--- config.mk ---
export PLATFORM = asap7
export DESIGN_NAME = packet_receiver
export DESIGN_NICKNAME = d
export VERILOG_FILES = /design/src/rtl/packet_receiver.sv
export SDC_FILE = /design/constraint.sdc
export NUM_CORES = 1
export LEC_CHECK = 0
export BUFFER_PORTS_ARGS = -buffer_cell BUFx4_ASAP7_75t_R
export CORE_MARGIN = 0.5
export CORE_UTILIZATION = 50
export CORNER = TC
export CTS_CLUSTER_SIZE = 12
export DETAILED_ROUTE_END_ITERATION = 7
export HOLD_SLACK_MARGIN = 5.0
export PLACE_DENSITY_LB_ADDON = 0.1
export SYNTH_ARGS = -nofsm -noshare
export SYNTH_HDL_FRONTEND = slang
export SYNTH_SLANG_ARGS = --single-unit
--- constraint.sdc ---
# times in ps, capacitances in fF
create_clock -name clk -period 278 [get_ports clk]
set_input_delay 41.7 -clock clk [delete_from_list [all_inputs] [get_ports clk]]
set_output_delay 41.7 -clock clk [all_outputs]
set_load 5 [all_outputs]
--- src/rtl/packet_receiver.sv ---
// packet_receiver: parses a byte stream (src_id, dest_id, size, data..., crc)
// and stages each byte into a packet FIFO at its in-packet index. The packet is
// committed with a single winc strobe coincident with the crc byte. Oversized
// packets are drained without writes and flagged with len_err.
//
// Optional feature macro: PKT_CRC_CHECK_EN
//   defined   -> received crc is compared with the running XOR; mismatching
//                packets are not committed and crc_err pulses instead of winc.
//   undefined -> every completed packet commits; crc_err is tied low.
module packet_receiver #(
    parameter int UWIDTH    = 8,
    parameter int PTR_IN_SZ = 4
) (
    input  logic                 clk,
    input  logic                 rst,
    input  logic                 packet_valid,
    input  logic [UWIDTH-1:0]    packet_in,
    output logic                 in_ready,
    input  logic                 wfull,
    output logic                 winc,
    output logic [PTR_IN_SZ-1:0] waddr_in,
    output logic [UWIDTH-1:0]    wdata,
    output logic                 crc_err,
    output logic                 len_err
);

    localparam int unsigned     MAXLEN  = 1 << PTR_IN_SZ;
    // Largest data length that still fits with the 4 framing bytes.
    localparam logic [UWIDTH:0] MAX_DSZ = (UWIDTH + 1)'(MAXLEN - 4);
    localparam logic [UWIDTH:0] CNT_ONE = (UWIDTH + 1)'(1);

    typedef enum logic [2:0] {
        S_IDLE,
        S_HDR,
        S_SIZE,
        S_DATA,
        S_CRC,
        S_DROP
    } state_t;

    state_t                 state_q, state_d;
    logic [UWIDTH-1:0]      dsz_q, dsz_d;
    // Remaining bytes in DATA (data only) or DROP (data + crc); one bit wider
    // than a byte so a dropped packet of size 2^UWIDTH-1 can count crc too.
    logic [UWIDTH:0]        cnt_q, cnt_d;
    logic [UWIDTH-1:0]      crc_q, crc_d;
    logic [PTR_IN_SZ-1:0]   waddr_q, waddr_d;
    logic [UWIDTH-1:0]      wdata_q, wdata_d;
    logic                   winc_q, winc_d;
    logic                   len_err_q, len_err_d;
    logic                   accept;

    // Handshake: wfull only gates the first byte of a packet; held low in reset.
    always_comb begin
        if (rst) begin
            in_ready = 1'b0;
        end else if (state_q == S_IDLE) begin
            in_ready = !wfull;
        end else begin
            in_ready = 1'b1;
        end
    end

    assign accept = packet_valid && in_ready;

`ifdef PKT_CRC_CHECK_EN
    logic crc_err_q, crc_err_d;
`endif

    // Next-state, byte staging, running crc and one-cycle status pulses.
    always_comb begin
        state_d   = state_q;
        dsz_d     = dsz_q;
        cnt_d     = cnt_q;
        crc_d     = crc_q;
        waddr_d   = waddr_q;
        wdata_d   = wdata_q;
        winc_d    = 1'b0;
        len_err_d = 1'b0;
`ifdef PKT_CRC_CHECK_EN
        crc_err_d = 1'b0;
`endif
        if (accept) begin
            // Every byte outside DROP is staged at the next in-packet index;
            // waddr restarts at 0 on the src_id byte.
            if (state_q != S_DROP) begin
                wdata_d = packet_in;
                waddr_d = (state_q == S_IDLE) ? '0 : waddr_q + 1'b1;
            end
            case (state_q)
                S_IDLE: begin
                    crc_d   = packet_in;
                    state_d = S_HDR;
                end
                S_HDR: begin
                    crc_d   = crc_q ^ packet_in;
                    state_d = S_SIZE;
                end
                S_SIZE: begin
                    crc_d = crc_q ^ packet_in;
                    dsz_d = packet_in;
                    if (packet_in == '0) begin
                        state_d = S_CRC;
                    end else if ({1'b0, packet_in} > MAX_DSZ) begin
                        state_d   = S_DROP;
                        len_err_d = 1'b1;
                        cnt_d     = {1'b0, packet_in} + 1'b1;
                    end else begin
                        state_d = S_DATA;
                        cnt_d   = {1'b0, packet_in};
                    end
                end
                S_DATA: begin
                    crc_d = crc_q ^ packet_in;
                    cnt_d = cnt_q - 1'b1;
                    if (cnt_q == CNT_ONE) begin
                        state_d = S_CRC;
                    end
                end
                S_CRC: begin
                    state_d = S_IDLE;
`ifdef PKT_CRC_CHECK_EN
                    if (packet_in == crc_q) begin
                        winc_d = 1'b1;
                    end else begin
                        crc_err_d = 1'b1;
                    end
`else
                    winc_d = 1'b1;
`endif
                end
                S_DROP: begin
                    cnt_d = cnt_q - 1'b1;
                    if (cnt_q == CNT_ONE) begin
                        state_d = S_IDLE;
                    end
                end
                default: begin
                    state_d = S_IDLE;
                end
            endcase
        end
    end

    // State and output registers with synchronous reset.
    always_ff @(posedge clk) begin
        if (rst) begin
            state_q   <= S_IDLE;
            dsz_q     <= '0;
            cnt_q     <= '0;
            crc_q     <= '0;
            waddr_q   <= '0;
            wdata_q   <= '0;
            winc_q    <= 1'b0;
            len_err_q <= 1'b0;
        end else begin
            state_q   <= state_d;
            dsz_q     <= dsz_d;
            cnt_q     <= cnt_d;
            crc_q     <= crc_d;
            waddr_q   <= waddr_d;
            wdata_q   <= wdata_d;
            winc_q    <= winc_d;
            len_err_q <= len_err_d;
        end
    end

`ifdef PKT_CRC_CHECK_EN
    // CRC mismatch pulse register.
    always_ff @(posedge clk) begin
        if (rst) begin
            crc_err_q <= 1'b0;
        end else begin
            crc_err_q <= crc_err_d;
        end
    end

    assign crc_err = crc_err_q;
`else
    assign crc_err = 1'b0;
`endif

    assign winc     = winc_q;
    assign waddr_in = waddr_q;
    assign wdata    = wdata_q;
    assign len_err  = len_err_q;

endmodule

* Word level (Yosys, flattened, before mapping)
Index checks and enable logic that the tools add are counted.
Operators by class: reduce and logical (&&, ||, !) cells 11, bitwise operators 2, magnitude comparators 1, muxes and demuxes 13, add/sub/neg operators 3, eq/ne operators 10
Operators by type and width (count):
- 9-bit two-way mux | 2
- 9-bit case mux with 2 select lines | 1
- 3-bit case mux with 5 select lines | 1
- 3-bit two-way mux | 4
- 8-bit by 1-bit adder with 9-bit output, second input constant | 1
- 9-bit by 1-bit == test with 1-bit output, second input constant | 1
- 9-bit by 1-bit subtractor with 9-bit output, second input constant | 1
- 8-bit by 4-bit greater-than comparator with 1-bit output, second input constant | 1
- 8-bit logical NOT | 1
- 3-bit by 2-bit == test with 1-bit output, second input constant | 2
- 3-bit == test, second input constant | 2
- 2-bit inequality test, second input constant | 3
- 3-bit AND reduction | 2
- 4-bit by 1-bit adder with 4-bit output, second input constant | 1
- 1-bit two-way mux | 4
- 4-bit two-way mux | 1
- 2-bit OR reduction | 2
- 4-bit OR reduction | 1
- 3-bit by 1-bit == test with 1-bit output, second input constant | 1
- 3-bit logical NOT | 1
- 3-bit inequality test, second input constant | 1
- 1-bit inverter | 2
- 2-bit AND reduction | 1
- 2-bit nonzero test | 1
- 2 further kinds | 2
Storage, ports and cells: register bits after elaboration 26, input port bits 12, output and inout port bits 16, logic and storage cells 46

* Longest topological paths before layout
Gate-level depths: netlist of the first run.
depth after elaboration 6, gate-level depth with buffers 8, mapped depth without buffers 5

* Worst setup path after synthesis of the first run
Ideal clock, no wire load.
kind register to register, start register state_q[2], end register waddr_q[1] (netlist: waddr_in[1]), buffers on the path 3, arrival 238.4 ps, clock period less this slack 258.5 ps, cell stages (with the launch flop) 9, library setup time 20.2 ps, data required time 257.8 ps, setup slack 19.5 ps, cell sequence DFFHQNx1 BUFx6f AND4x2 OR3x1 OR2x2 BUFx6f BUFx6f OAI21x1 AND3x2
On the way: longest elaborated chain between the ends 5, elaborated cells between the ends (all ways) 7, classes of those cells eq/ne: 1; mux: 3; reduce/logical: 3
Ends and longest elaborated chain:
- from (decl) | line 41 | state_t state_q, state_d;
- from (signal assigned) | line 157 | state_q <= state_d;
- 3-bit logical NOT
- 1-bit two-way mux | line 57 | end else if (state_q == S_IDLE) begin
- 1-bit two-way mux | line 55 | if (rst) begin
- 1-bit logical AND | line 64 | assign accept = packet_valid && in_ready;
- 2-bit AND reduction (no line)
- to (signal assigned) | line 161 | waddr_q <= waddr_d;
- to (decl) | line 47 | logic [PTR_IN_SZ-1:0] waddr_q, waddr_d;
Parallel ways exist; a longest one is shown, timed or not. A chain may end at the register's enable or synchronous reset.

* Worst setup path in the final report of the first run
start register state_q[1], end register wdata_q[4] (netlist: wdata[4])
On the way: longest elaborated chain between the ends 5, elaborated cells between the ends (all ways) 6, classes of those cells eq/ne: 1; mux: 2; reduce/logical: 3
Ends and longest elaborated chain:
- 3-bit logical NOT
- 1-bit two-way mux | line 57
- 1-bit two-way mux | line 55
- 1-bit logical AND | line 64
- 2-bit AND reduction (no line) *
- to (signal assigned) | line 162 | wdata_q <= wdata_d;
- to (decl) | line 48 | logic [UWIDTH-1:0] wdata_q, wdata_d;
Mark *: on every way between the ends. The rest lies on a longest branch, timed or not.

==> impl_metrics.csv, run 1 <==
group,metric,value,unit
route,antenna_left,0,
sta,tns,0,ps
placement,gp_congestion,0.516,
sta,setup_violations,0,
pwr,p_sw,58.6,uW
clocking,h-tree-depth,1,
clocking,clk_latency,51,ps
final_layout,final_cells,273,
clocking,clk_path_buf_depth,2,
logic_synthesis,syn-num-nets,205,
final_layout,n_fill_cell,258,
global_route,grt.overflow.total,0,
logic_synthesis,syn_inst,193,
pwr,pwr-share-comb,21.0,%
placement,dpl.cell_count,269,
final_layout,diodes,0,
critical_path,critPathCaptureType,"flip-flop",
clocking,postCtsSetupRepairBufs,0,
route,totalWireLength,411,microns
global_route,grt_pass1_vias,1617,
final_layout,post-route-cell-area,28.1,sq um
sta,fmax,3740,MHz
critical_path,crit_slowest_cell,"DFFHQNx1",
critical_path,critPathBufInv,0,
sta,relSlewSlack,74.0,%
clocking,hold_buffers,0,
sta,finalHoldViolations,0,
logic_synthesis,synth_cell_types,35,
floorplanning,dieArea,62.6,sq um
critical_path,start_kind,"flip-flop",
critical_path,cp_top_family,"simple AND/OR/NAND/NOR gates",
clocking,cts_root_buf,"BUFx2",
final_layout,area_growth_syn_to_layout,17.7,%
worst_hold_path,hp-class,"input pin to flip-flop",
floorplanning,start_util,51.6,%
sta,rsz0062_at_grt,"no",
route,drc,0,
placement,hpwl,312,microns
global_route,grt_max_degree,20,
logic_synthesis,syn_area_per_cell,0.124,sq um
placement,placed_area,27.8,sq um
logic_synthesis,yosys_warnings,1,
pwr,ir_drop,0.00200,V
pwr,swShare,27.7,%
sta,finalMaxSlewViolations,0,
critical_path,cp_max_fo,19,
logic_synthesis,synthArstFlopShare,0,%
global_route,grt_use_total,9.00,%
critical_path,worst-r2r-cell-count,5,
status,outcome,"complete, no violations",
pwr,intPower,153,uW
logic_synthesis,synth.ff_latch_count,26,
critical_path,worst_ep_required_time,317,ps
pwr,pwr-share-seq,54.8,%
critical_path,crit-reg2reg-launch,"state_q[1]",
clocking,cts_resized,0,
critical_path,cp_cell_sequence,"AND4x2 > OR3x1 > OR2x2 > NAND2x1 > OA211x2",
critical_path,crit_type,"flip-flop to flip-flop",
logic_synthesis,seq_area_frac_synth,31.8,%
global_route,grt_first_pass_wirelength,703,microns
route,vias,1800,
pwr,leakage,0.0279,uW
critical_path,cp.arrival,307,ps
placement,portBuffers,26,
worst_hold_path,hold_end,"waddr_in[0]",
floorplanning,die_h,7.91,microns
floorplanning,rows,25,
sta,min_period,267,ps
clocking,cts_tree,"done",
pwr,p_clk_share,24.2,%
route,initialDrtViolationCount,17,
route,vias_per_cell,6.59,
route,wl_m3,193,microns
sta,fin_crit_sh,96.1,%
sta,tightest_slew,83.3,ps
route,top_layer_used,"M5",
critical_path,reg2reg_slack,11,ps
clocking,clk_pin_slew,44,ps
route,wl_per_cell,1.51,microns
floorplanning,die_w,7.91,microns
logic_synthesis,ys.flop_type,"DFFHQNx1",
clocking,cts_sinks,26,
route,m2_length,165,microns
clocking,cts_buffers,3,
logic_synthesis,syn_area,23.9,sq um
final_layout,layout-drive-gt1-share,38.1,%
pwr,power_density,7520,nW/um^2
flow_run,cap_violations,0,
route,m4_length,41,microns
critical_path,cpPeakStageDelay,77,ps
route,first_pass_iters,2,
floorplanning,ios,28,
worst_hold_path,min_from,"rst",
critical_path,path_depth,5,
floorplanning,coreArea,46.3,sq um
worst_hold_path,hold_depth,2,
critical_path,rr_endpoint,"wdata[4]",
sta,fin_skew,4.92,ps
final_layout,nNetsFinal,236,
## Yosys cell counts, types with 2 or more instances
cell type	instances	area share, %
XNOR2x2	5	3.4
AND2x2	8	2.9
AO32x1	5	2.4
AND5x1	3	1.5
OA211x2	9	4.4
INVx1	29	5.3
AOI211x1	2	1.5
AND4x2	3	1.5
BUFx6f	6	3.7
AND4x1	7	3.0
BUFx2	5	1.5
AND3x1	12	4.4
OR4x1	3	1.3
OR2x2	4	1.5
AO21x1	10	3.7
OAI21x1	7	3.4
OR3x1	3	1.1
OA21x2	6	2.6
DFFHQNx1	26	32
XOR2x2	3	2.0
NAND2x1	16	5.9
AOI21x1	3	1.5
AOI221x1	3	2.6
NOR2x1	4	1.5
## how the worst max path moves through the flow
stage                 start           to
2_1_floorplan    state_q[2]  waddr_in[1]
3_3_place_gp   packet_in[5]     cnt_q[5]
3_5_place_dp   packet_in[5]     cnt_q[5]
4_1_cts          state_q[1]     in_ready
5_1_grt          state_q[1]     wdata[7]
6_report         state_q[1]     wdata[4]
## power by group through the flow
stage / logic, uW / registers [uW] / clock network, uW
floorplan: 32.0 / 121 / 0
global placement: 44.1 / 121 / 0
detailed placement: 44.3 / 121 / 0
CTS: 44.5 / 116 / 52.1
global route: 46.4 / 116 / 54.4
finish: 44.4 / 116 / 51.1
## cell usage in the layout, fill, tap and decap left out, types with 6 or more instances in the layout
cell type	synthesis	layout
OA211x2	9	9
BUFx4	0	26
NAND2x1	16	16
DFFHQNx1	26	26
AO21x1	10	10
AND3x1	12	12
OA21x2	6	6
BUFx3	0	10
OAI21x1	7	7
AND2x2	8	8
AND4x1	7	7
INVx1	29	29
## through the flow
step	hold slack, ps	setup WS (ps)	total power (uW)	utilization (%)
2_1_floorplan	61.1	19.5	153	-
4_1_cts	5.00	11.1	212	60.7
5_1_grt	5.65	3.15	217	60.7
3_3_place_gp	65.6	12.6	165	60.0
3_5_place_dp	65.3	9.85	165	60.0
6_report	6.57	10.9	211	60.7
## worst register-to-register path, stage delays in order, from the launching register on
cell      delay, ps
DFFHQNx1         77
AND4x2           34
OR3x1            36
OR2x2            53
NAND2x1          26
OA211x2          29
## routing by layer
layer  global-route usage, %  vias to the layer above
M6                         0                        0
M7                         0                        -
M4                      1.95                       16
M3                      17.7                      101
M5                      2.26                        0
M1                         -                      734
M2                      21.6                      949
## registers in the layout, summed over array words and instances (netlist names)
signal and flops:
waddr_in 4, len_err 1, state_q 3, wdata 8, cnt_q 9, winc 1
## kinds of logic (layout without fill, tap and decap cells)
family | after synthesis | after routing | share of synthesized area [%]
AOI/OAI and AO/OA | 50 | 50 | 25.3
xor gates and xnor gates | 8 | 8 | 5.38
other | 1 | 1 | 0.183
DFF | 26 | 26 | 31.8
buffers and inverters | 41 | 71 | 10.8
and+or+nand+nor | 67 | 67 | 26.6
## layout make-up
| cell class | instances | area [sq um] | area share [%] |
|---|---|---|---|
| tap | 50 | 1.46 | 5.19 |
| clock buffer | 4 | 0.335 | 1.19 |
| timing repair buffer | 37 | 3.67 | 13.1 |
| tie | 1 | 0.0437 | 0.156 |
| inverter | 30 | 1.33 | 4.72 |
| sequential | 26 | 7.58 | 27.0 |
| multi-input combinational | 125 | 13.7 | 48.7 |
Power figures use the tool's default switching activity.
==> run 2: changes to the inputs <==
==> constraint.sdc (replaced) <==
# times in ps, capacitances in fF
create_clock -name clk -period 278 [get_ports clk]
set_input_delay 27.8 -clock clk [delete_from_list [all_inputs] [get_ports clk]]
set_output_delay 27.8 -clock clk [all_outputs]
set_load 0.5 [all_outputs]
==> run 2 against run 1 <==
Compared with the run above:
- count of clock-buffer cells in the layout fell by 1
- sequential cell count did not move
- sequential power barely moved
- maximum frequency rose by 2.0%
- largest power group unchanged
- highest routed layer unchanged
==> impl_metrics.csv, run 2 (synthesized netlist as in run 1, its figures left out) <==
group,metric,value,unit
global_route,grt_use_total,8.78,%
global_route,grt_pass1_vias,1621,
clocking,h-tree-depth,1,
pwr,p_sw,52.7,uW
sta,finalHoldViolations,0,
final_layout,final_cells,271,
sta,fmax,3820,MHz
route,first_pass_iters,2,
final_layout,diodes,0,
final_layout,final_common_cell,"INVx1",
critical_path,cp.arrival,301,ps
global_route,grt.overflow.total,0,
sta,tightest_slew,81.3,ps
final_layout,multi_input_area,13.7,sq um
floorplanning,die_w,7.91,microns
clocking,clk_path_buf_depth,2,
sta,fin_ws,16.1,ps
floorplanning,rows,25,
placement,dpl.cell_count,267,
placement,hpwl,318,microns
floorplanning,coreArea,46.3,sq um
floorplanning,dieArea,62.6,sq um
critical_path,crit_path_end,"waddr_in[0]",
critical_path,crit_slowest_cell,"DFFHQNx1",
floorplanning,ios,28,
route,initialDrtViolationCount,18,
critical_path,start_kind,"flip-flop",
critical_path,cp-startpoint,"state_q[0]",
pwr,pwr-share-seq,58.4,%
final_layout,register_area,7.58,sq um
sta,whs,13.7,ps
clocking,clk_pin_slew,43,ps
route,drc,0,
sta,fin_skew,4.63,ps
pwr,power_density,7110,nW/um^2
pwr,p_clk_share,21.9,%
placement,pre_cts_ws,19.3,ps
route,antenna_left,0,
clocking,cts_buffers,3,
floorplanning,start_util,51.6,%
critical_path,reg2reg_slack,16,ps
placement,placed_area,27.6,sq um
sta,rsz0062_at_grt,"no",
status,outcome,"complete, no violations",
sta,relSlewSlack,74.6,%
route,wl_per_cell,1.53,microns
critical_path,crit_type,"flip-flop to flip-flop",
final_layout,largest_reg_flops,9,
flow_run,cap_violations,0,
critical_path,crit_top_cell,"OR3x1",
sta,fin_crit_sh,94.2,%
route,totalWireLength,415,microns
global_route,grt_first_pass_wirelength,688,microns
critical_path,cpPeakStageDelay,74,ps
critical_path,path_depth,5,
pwr,intPower,146,uW
clocking,cts_resized,0,
critical_path,cp_cell_sequence,"AND4x2 > OR3x1 > OR2x2 > OR3x1 > AOI21x1",
sta,finalMaxSlewViolations,0,
route,vias_per_cell,6.50,
worst_hold_path,hp-class,"input pin to flip-flop",
critical_path,worst_ep_required_time,317,ps
critical_path,rr_endpoint,"waddr_in[0]",
final_layout,n_fill_cell,240,
pwr,swShare,26.6,%
critical_path,crit-reg2reg-launch,"state_q[0]",
final_layout,final_cell_mix,"INVx1 (29), DFFHQNx1 (26), BUFx4 (26)",
placement,gp_congestion,0.515,
placement,portBuffers,26,
global_route,grt_max_degree,20,
clocking,cts_root_buf,"BUFx2",
final_layout,nNetsFinal,235,
critical_path,critPathBufInv,0,
pwr,ir_drop,0.00216,V
final_layout,regMostFlops,"cnt_q",
floorplanning,die_h,7.91,microns
critical_path,worst-r2r-cell-count,5,
sta,tns,0,ps
final_layout,area_growth_syn_to_layout,16.8,%
final_layout,post-route-cell-area,27.9,sq um
clocking,cts_sinks,26,
route,vias,1762,
critical_path,cp_max_fo,19,
clocking,clk_latency,50,ps
critical_path,critPathCaptureType,"flip-flop",
sta,min_period,262,ps
pwr,leakage,0.0277,uW
critical_path,cp_top_family,"simple AND/OR/NAND/NOR gates",
clocking,cts_tree,"done",
sta,setup_violations,0,
final_layout,layout-drive-gt1-share,37.6,%
pwr,pwr-share-comb,19.6,%
-- run 2: power by group through the flow --
stage               Clock [uW]  Combinational (uW)  Sequential [uW]
floorplan                    0                27.2              121
global placement             0                38.2              121
detailed placement           0                38.6              121
CTS                       45.0                39.0              116
global route              47.7                40.7              116
finish                    43.4                38.9              116
-- run 2: area by class of cell --
cell class / count / share of cell area [%]
inverter: 30 / 4.76
multi-input combinational: 125 / 49.1
tie: 1 / 0.157
timing repair buffer: 36 / 12.8
clock buffer: 3 / 0.785
sequential: 26 / 27.2
tap: 50 / 5.23
-- run 2: worst min-delay path by stage --
stage	startpoint	endpoint	slack (ps)	cells past startpoint
after floorplan	packet_in[0]	wdata[0]	47	1
after global placement	rst	waddr_in[0]	60	2
after detailed placement	rst	waddr_in[0]	60	2
after CTS	rst	waddr_in[0]	12	3
after global routing	packet_in[6]	wdata[6]	12	2
final	packet_in[5]	wdata[5]	14	2
-- run 2: routing by layer --
metal / up-vias / GRT usage (%) / routed length (microns)
M1: 731 / - / -
M2: 947 / 22.1 / 178
M3: 71 / 16.7 / 193
M4: 13 / 1.67 / 32
M5: 0 / 2.12 / 10
M6: 0 / 0 / 0
M7: - / 0 / 0
-- run 2: repair_timing --
| action | 4_1_cts | 5_1_grt |
|---|---|---|
| endpoints found under the hold margin | 4 | 0 |
| hold buffers | 1 | 0 |
| setup buffers | 0 | 0 |
-- run 2: stage by stage --
step           power (uW)  util [%]
6_report              198      60.2
5_1_grt               204      60.2
4_1_cts               200      60.2
3_5_place_dp          160      59.6
3_3_place_gp          159      59.6
2_1_floorplan         148         -
==> run 3: changes to the inputs <==
--- a/config.mk
+++ b/config.mk
@@ -12,7 +12,7 @@
 export CTS_CLUSTER_SIZE = 12
 export DETAILED_ROUTE_END_ITERATION = 7
 export HOLD_SLACK_MARGIN = 5.0
-export PLACE_DENSITY_LB_ADDON = 0.1
+export PLACE_DENSITY = 0.84
 export SYNTH_ARGS = -nofsm -noshare
 export SYNTH_HDL_FRONTEND = slang
 export SYNTH_SLANG_ARGS = --single-unit
==> run 3 against run 2 <==
Compared with the run above:
- clock power hardly changed
- sequential share of layout area down 0.089 points
- maximum frequency down 2.2%
- utilization is 0.31 points higher
- worst setup slack worse by 5.9 ps
- clock skew increased by 0.62 ps
- combinational power grew 2%
- cell area is 0.52% higher
- power grew 0.23%
- hold slack better by 0.19 ps
- wire length decreased by 5.1%
- largest cell class unchanged
==> impl_metrics.csv, run 3 (synthesized netlist as in run 1, its figures left out) <==
group,metric,value,unit
status,outcome,"complete, no violations",
placement,hpwl,312,microns
placement,gp_congestion,0.506,
floorplanning,start_util,51.6,%
route,first_pass_iters,3,
route,vias_per_cell,6.38,
critical_path,crit_slowest_cell,"DFFHQNx2",
clocking,cts_sinks,26,
route,initialDrtViolationCount,29,
global_route,grt.overflow.total,0,
critical_path,critPathCaptureType,"flip-flop",
sta,min_period,268,ps
sta,fin_crit_sh,96.3,%
critical_path,start_kind,"flip-flop",
critical_path,worst-r2r-cell-count,6,
final_layout,layout-drive-gt1-share,38.3,%
placement,pre_cts_ws,17.0,ps
clocking,cts_tree,"done",
clocking,clk_latency,51,ps
global_route,grt_max_degree,18,
final_layout,diodes,0,
critical_path,worst_ep_required_time,313,ps
critical_path,cp_cell_sequence,"INVx1 > AND5x1 > AO211x2 > BUFx6f > NAND2x1 > AOI221x1",
final_layout,final_common_cell,"INVx1",
clocking,clk_path_buf_depth,2,
sta,fin_ws,10.2,ps
floorplanning,die_h,7.91,microns
floorplanning,dieArea,62.6,sq um
worst_hold_path,hold_end,"wdata[2]",
sta,finalHoldViolations,0,
pwr,leakage,0.0278,uW
clocking,h-tree-depth,1,
critical_path,reg2reg_slack,10,ps
floorplanning,coreArea,46.3,sq um
global_route,grt_use_total,8.59,%
critical_path,crit_type,"flip-flop to flip-flop",
global_route,grt_pass1_vias,1645,
worst_hold_path,hp-class,"input pin to flip-flop",
route,totalWireLength,394,microns
sta,finalMaxSlewViolations,0,
route,wl_per_cell,1.45,microns
flow_run,cap_violations,0,
floorplanning,ios,28,
critical_path,cp.arrival,303,ps
critical_path,rr_endpoint,"cnt_q[4]",
sta,relSlewSlack,80.0,%
clocking,postCtsSetupRepairBufs,0,
route,wl_m3,195,microns
worst_hold_path,hold_depth,2,
sta,fmax,3730,MHz
route,drc,0,
route,m4_length,38,microns
final_layout,nNetsFinal,236,
pwr,ir_drop,0.00165,V
route,m2_length,150,microns
critical_path,cp_max_fo,11,
final_layout,regMostFlops,"cnt_q",
floorplanning,die_w,7.91,microns
critical_path,crit-reg2reg-launch,"state_q[1]",
clocking,cts_root_buf,"BUFx2",
pwr,power_density,7090,nW/um^2
clocking,clk_pin_slew,44,ps
sta,setup_violations,0,
global_route,grt_first_pass_wirelength,664,microns
final_layout,largest_reg_flops,9,
final_layout,area_growth_syn_to_layout,17.4,%
sta,rsz0062_at_grt,"no",
critical_path,cpPeakStageDelay,83,ps
floorplanning,rows,25,
sta,tightest_slew,64.1,ps
sta,fin_skew,5.26,ps
sta,tns,0,ps
clocking,cts_buffers,3,
placement,portBuffers,26,
route,antenna_left,0,
worst_hold_path,min_from,"packet_in[2]",
route,vias,1735,
final_layout,final_cell_mix,"INVx1 (29), BUFx4 (26), DFFHQNx1 (25)",
-- run 3: report_power, final --
group | internal (uW) | leakage (uW) | switching (uW)
Combinational | 21.3 | 0.0219 | 18.2
Sequential | 114 | 0.00578 | 2.41
Clock | 11.4 | 0.000205 | 31.8
Total | 146 | 0.0278 | 52.5
-- run 3: what timing repair did --
item | in CTS | in global routing
gates resized for setup | 0 | 1
endpoints found under the hold margin | 1 | 1
setup endpoints to repair | 0 | 2
hold buffers | 1 | 1
-- run 3: through the flow --
stage | cell area, sq um | util [%] | std cells | hold WS, ps | total power (uW)
6_report | 28.0 | 60.5 | 272 | 13.9 | 199
3_3_place_gp | 27.6 | 59.7 | 267 | 53.2 | 160
2_1_floorplan | 23.9 | - | 193 | 47.2 | 148
5_1_grt | 28.0 | 60.5 | 272 | 11.3 | 204
4_1_cts | 27.9 | 60.3 | 271 | 5.23 | 199
3_5_place_dp | 27.6 | 59.7 | 267 | 53.1 | 160
-- run 3: final cells by class --
type / instances / area, sq um
flip-flops and latches: 26 / 7.60
well taps: 50 / 1.46
fillers: 261 / 18.3
multi-input cells: 125 / 13.7
clock buffers: 3 / 0.219
repair buffers: 37 / 3.70
tie cells: 1 / 0.0437
inverters: 30 / 1.33
-- run 3: worst max path at each step --
stage | startpoint | to | cells past startpoint
floorplan | state_q[2] | waddr_in[1] | 8
global placement | packet_in[4] | cnt_q[5] | 7
detailed placement | state_q[1] | cnt_q[3] | 6
CTS | state_q[1] | cnt_q[4] | 6
global route | state_q[1] | cnt_q[4] | 6
finish | state_q[1] | cnt_q[4] | 6
-- run 3: critical path: cells and delay by family (launching register included) --
family / cells / cell delay [ps]
and+or+nand+nor: 2 / 61
DFF: 1 / 83
AOI/OAI and AO/OA: 2 / 53
buffers and inverters: 2 / 53
-- run 3: layer usage --
layer | share of wire, % | vias to the layer above | track usage [%]
M1 | - | 733 | -
M2 | 38 | 883 | 20.1
M3 | 49 | 100 | 17.6
M4 | 9.6 | 19 | 1.81
M5 | 2.3 | 0 | 2.04
M6 | 0 | 0 | 0
M7 | 0 | - | 0
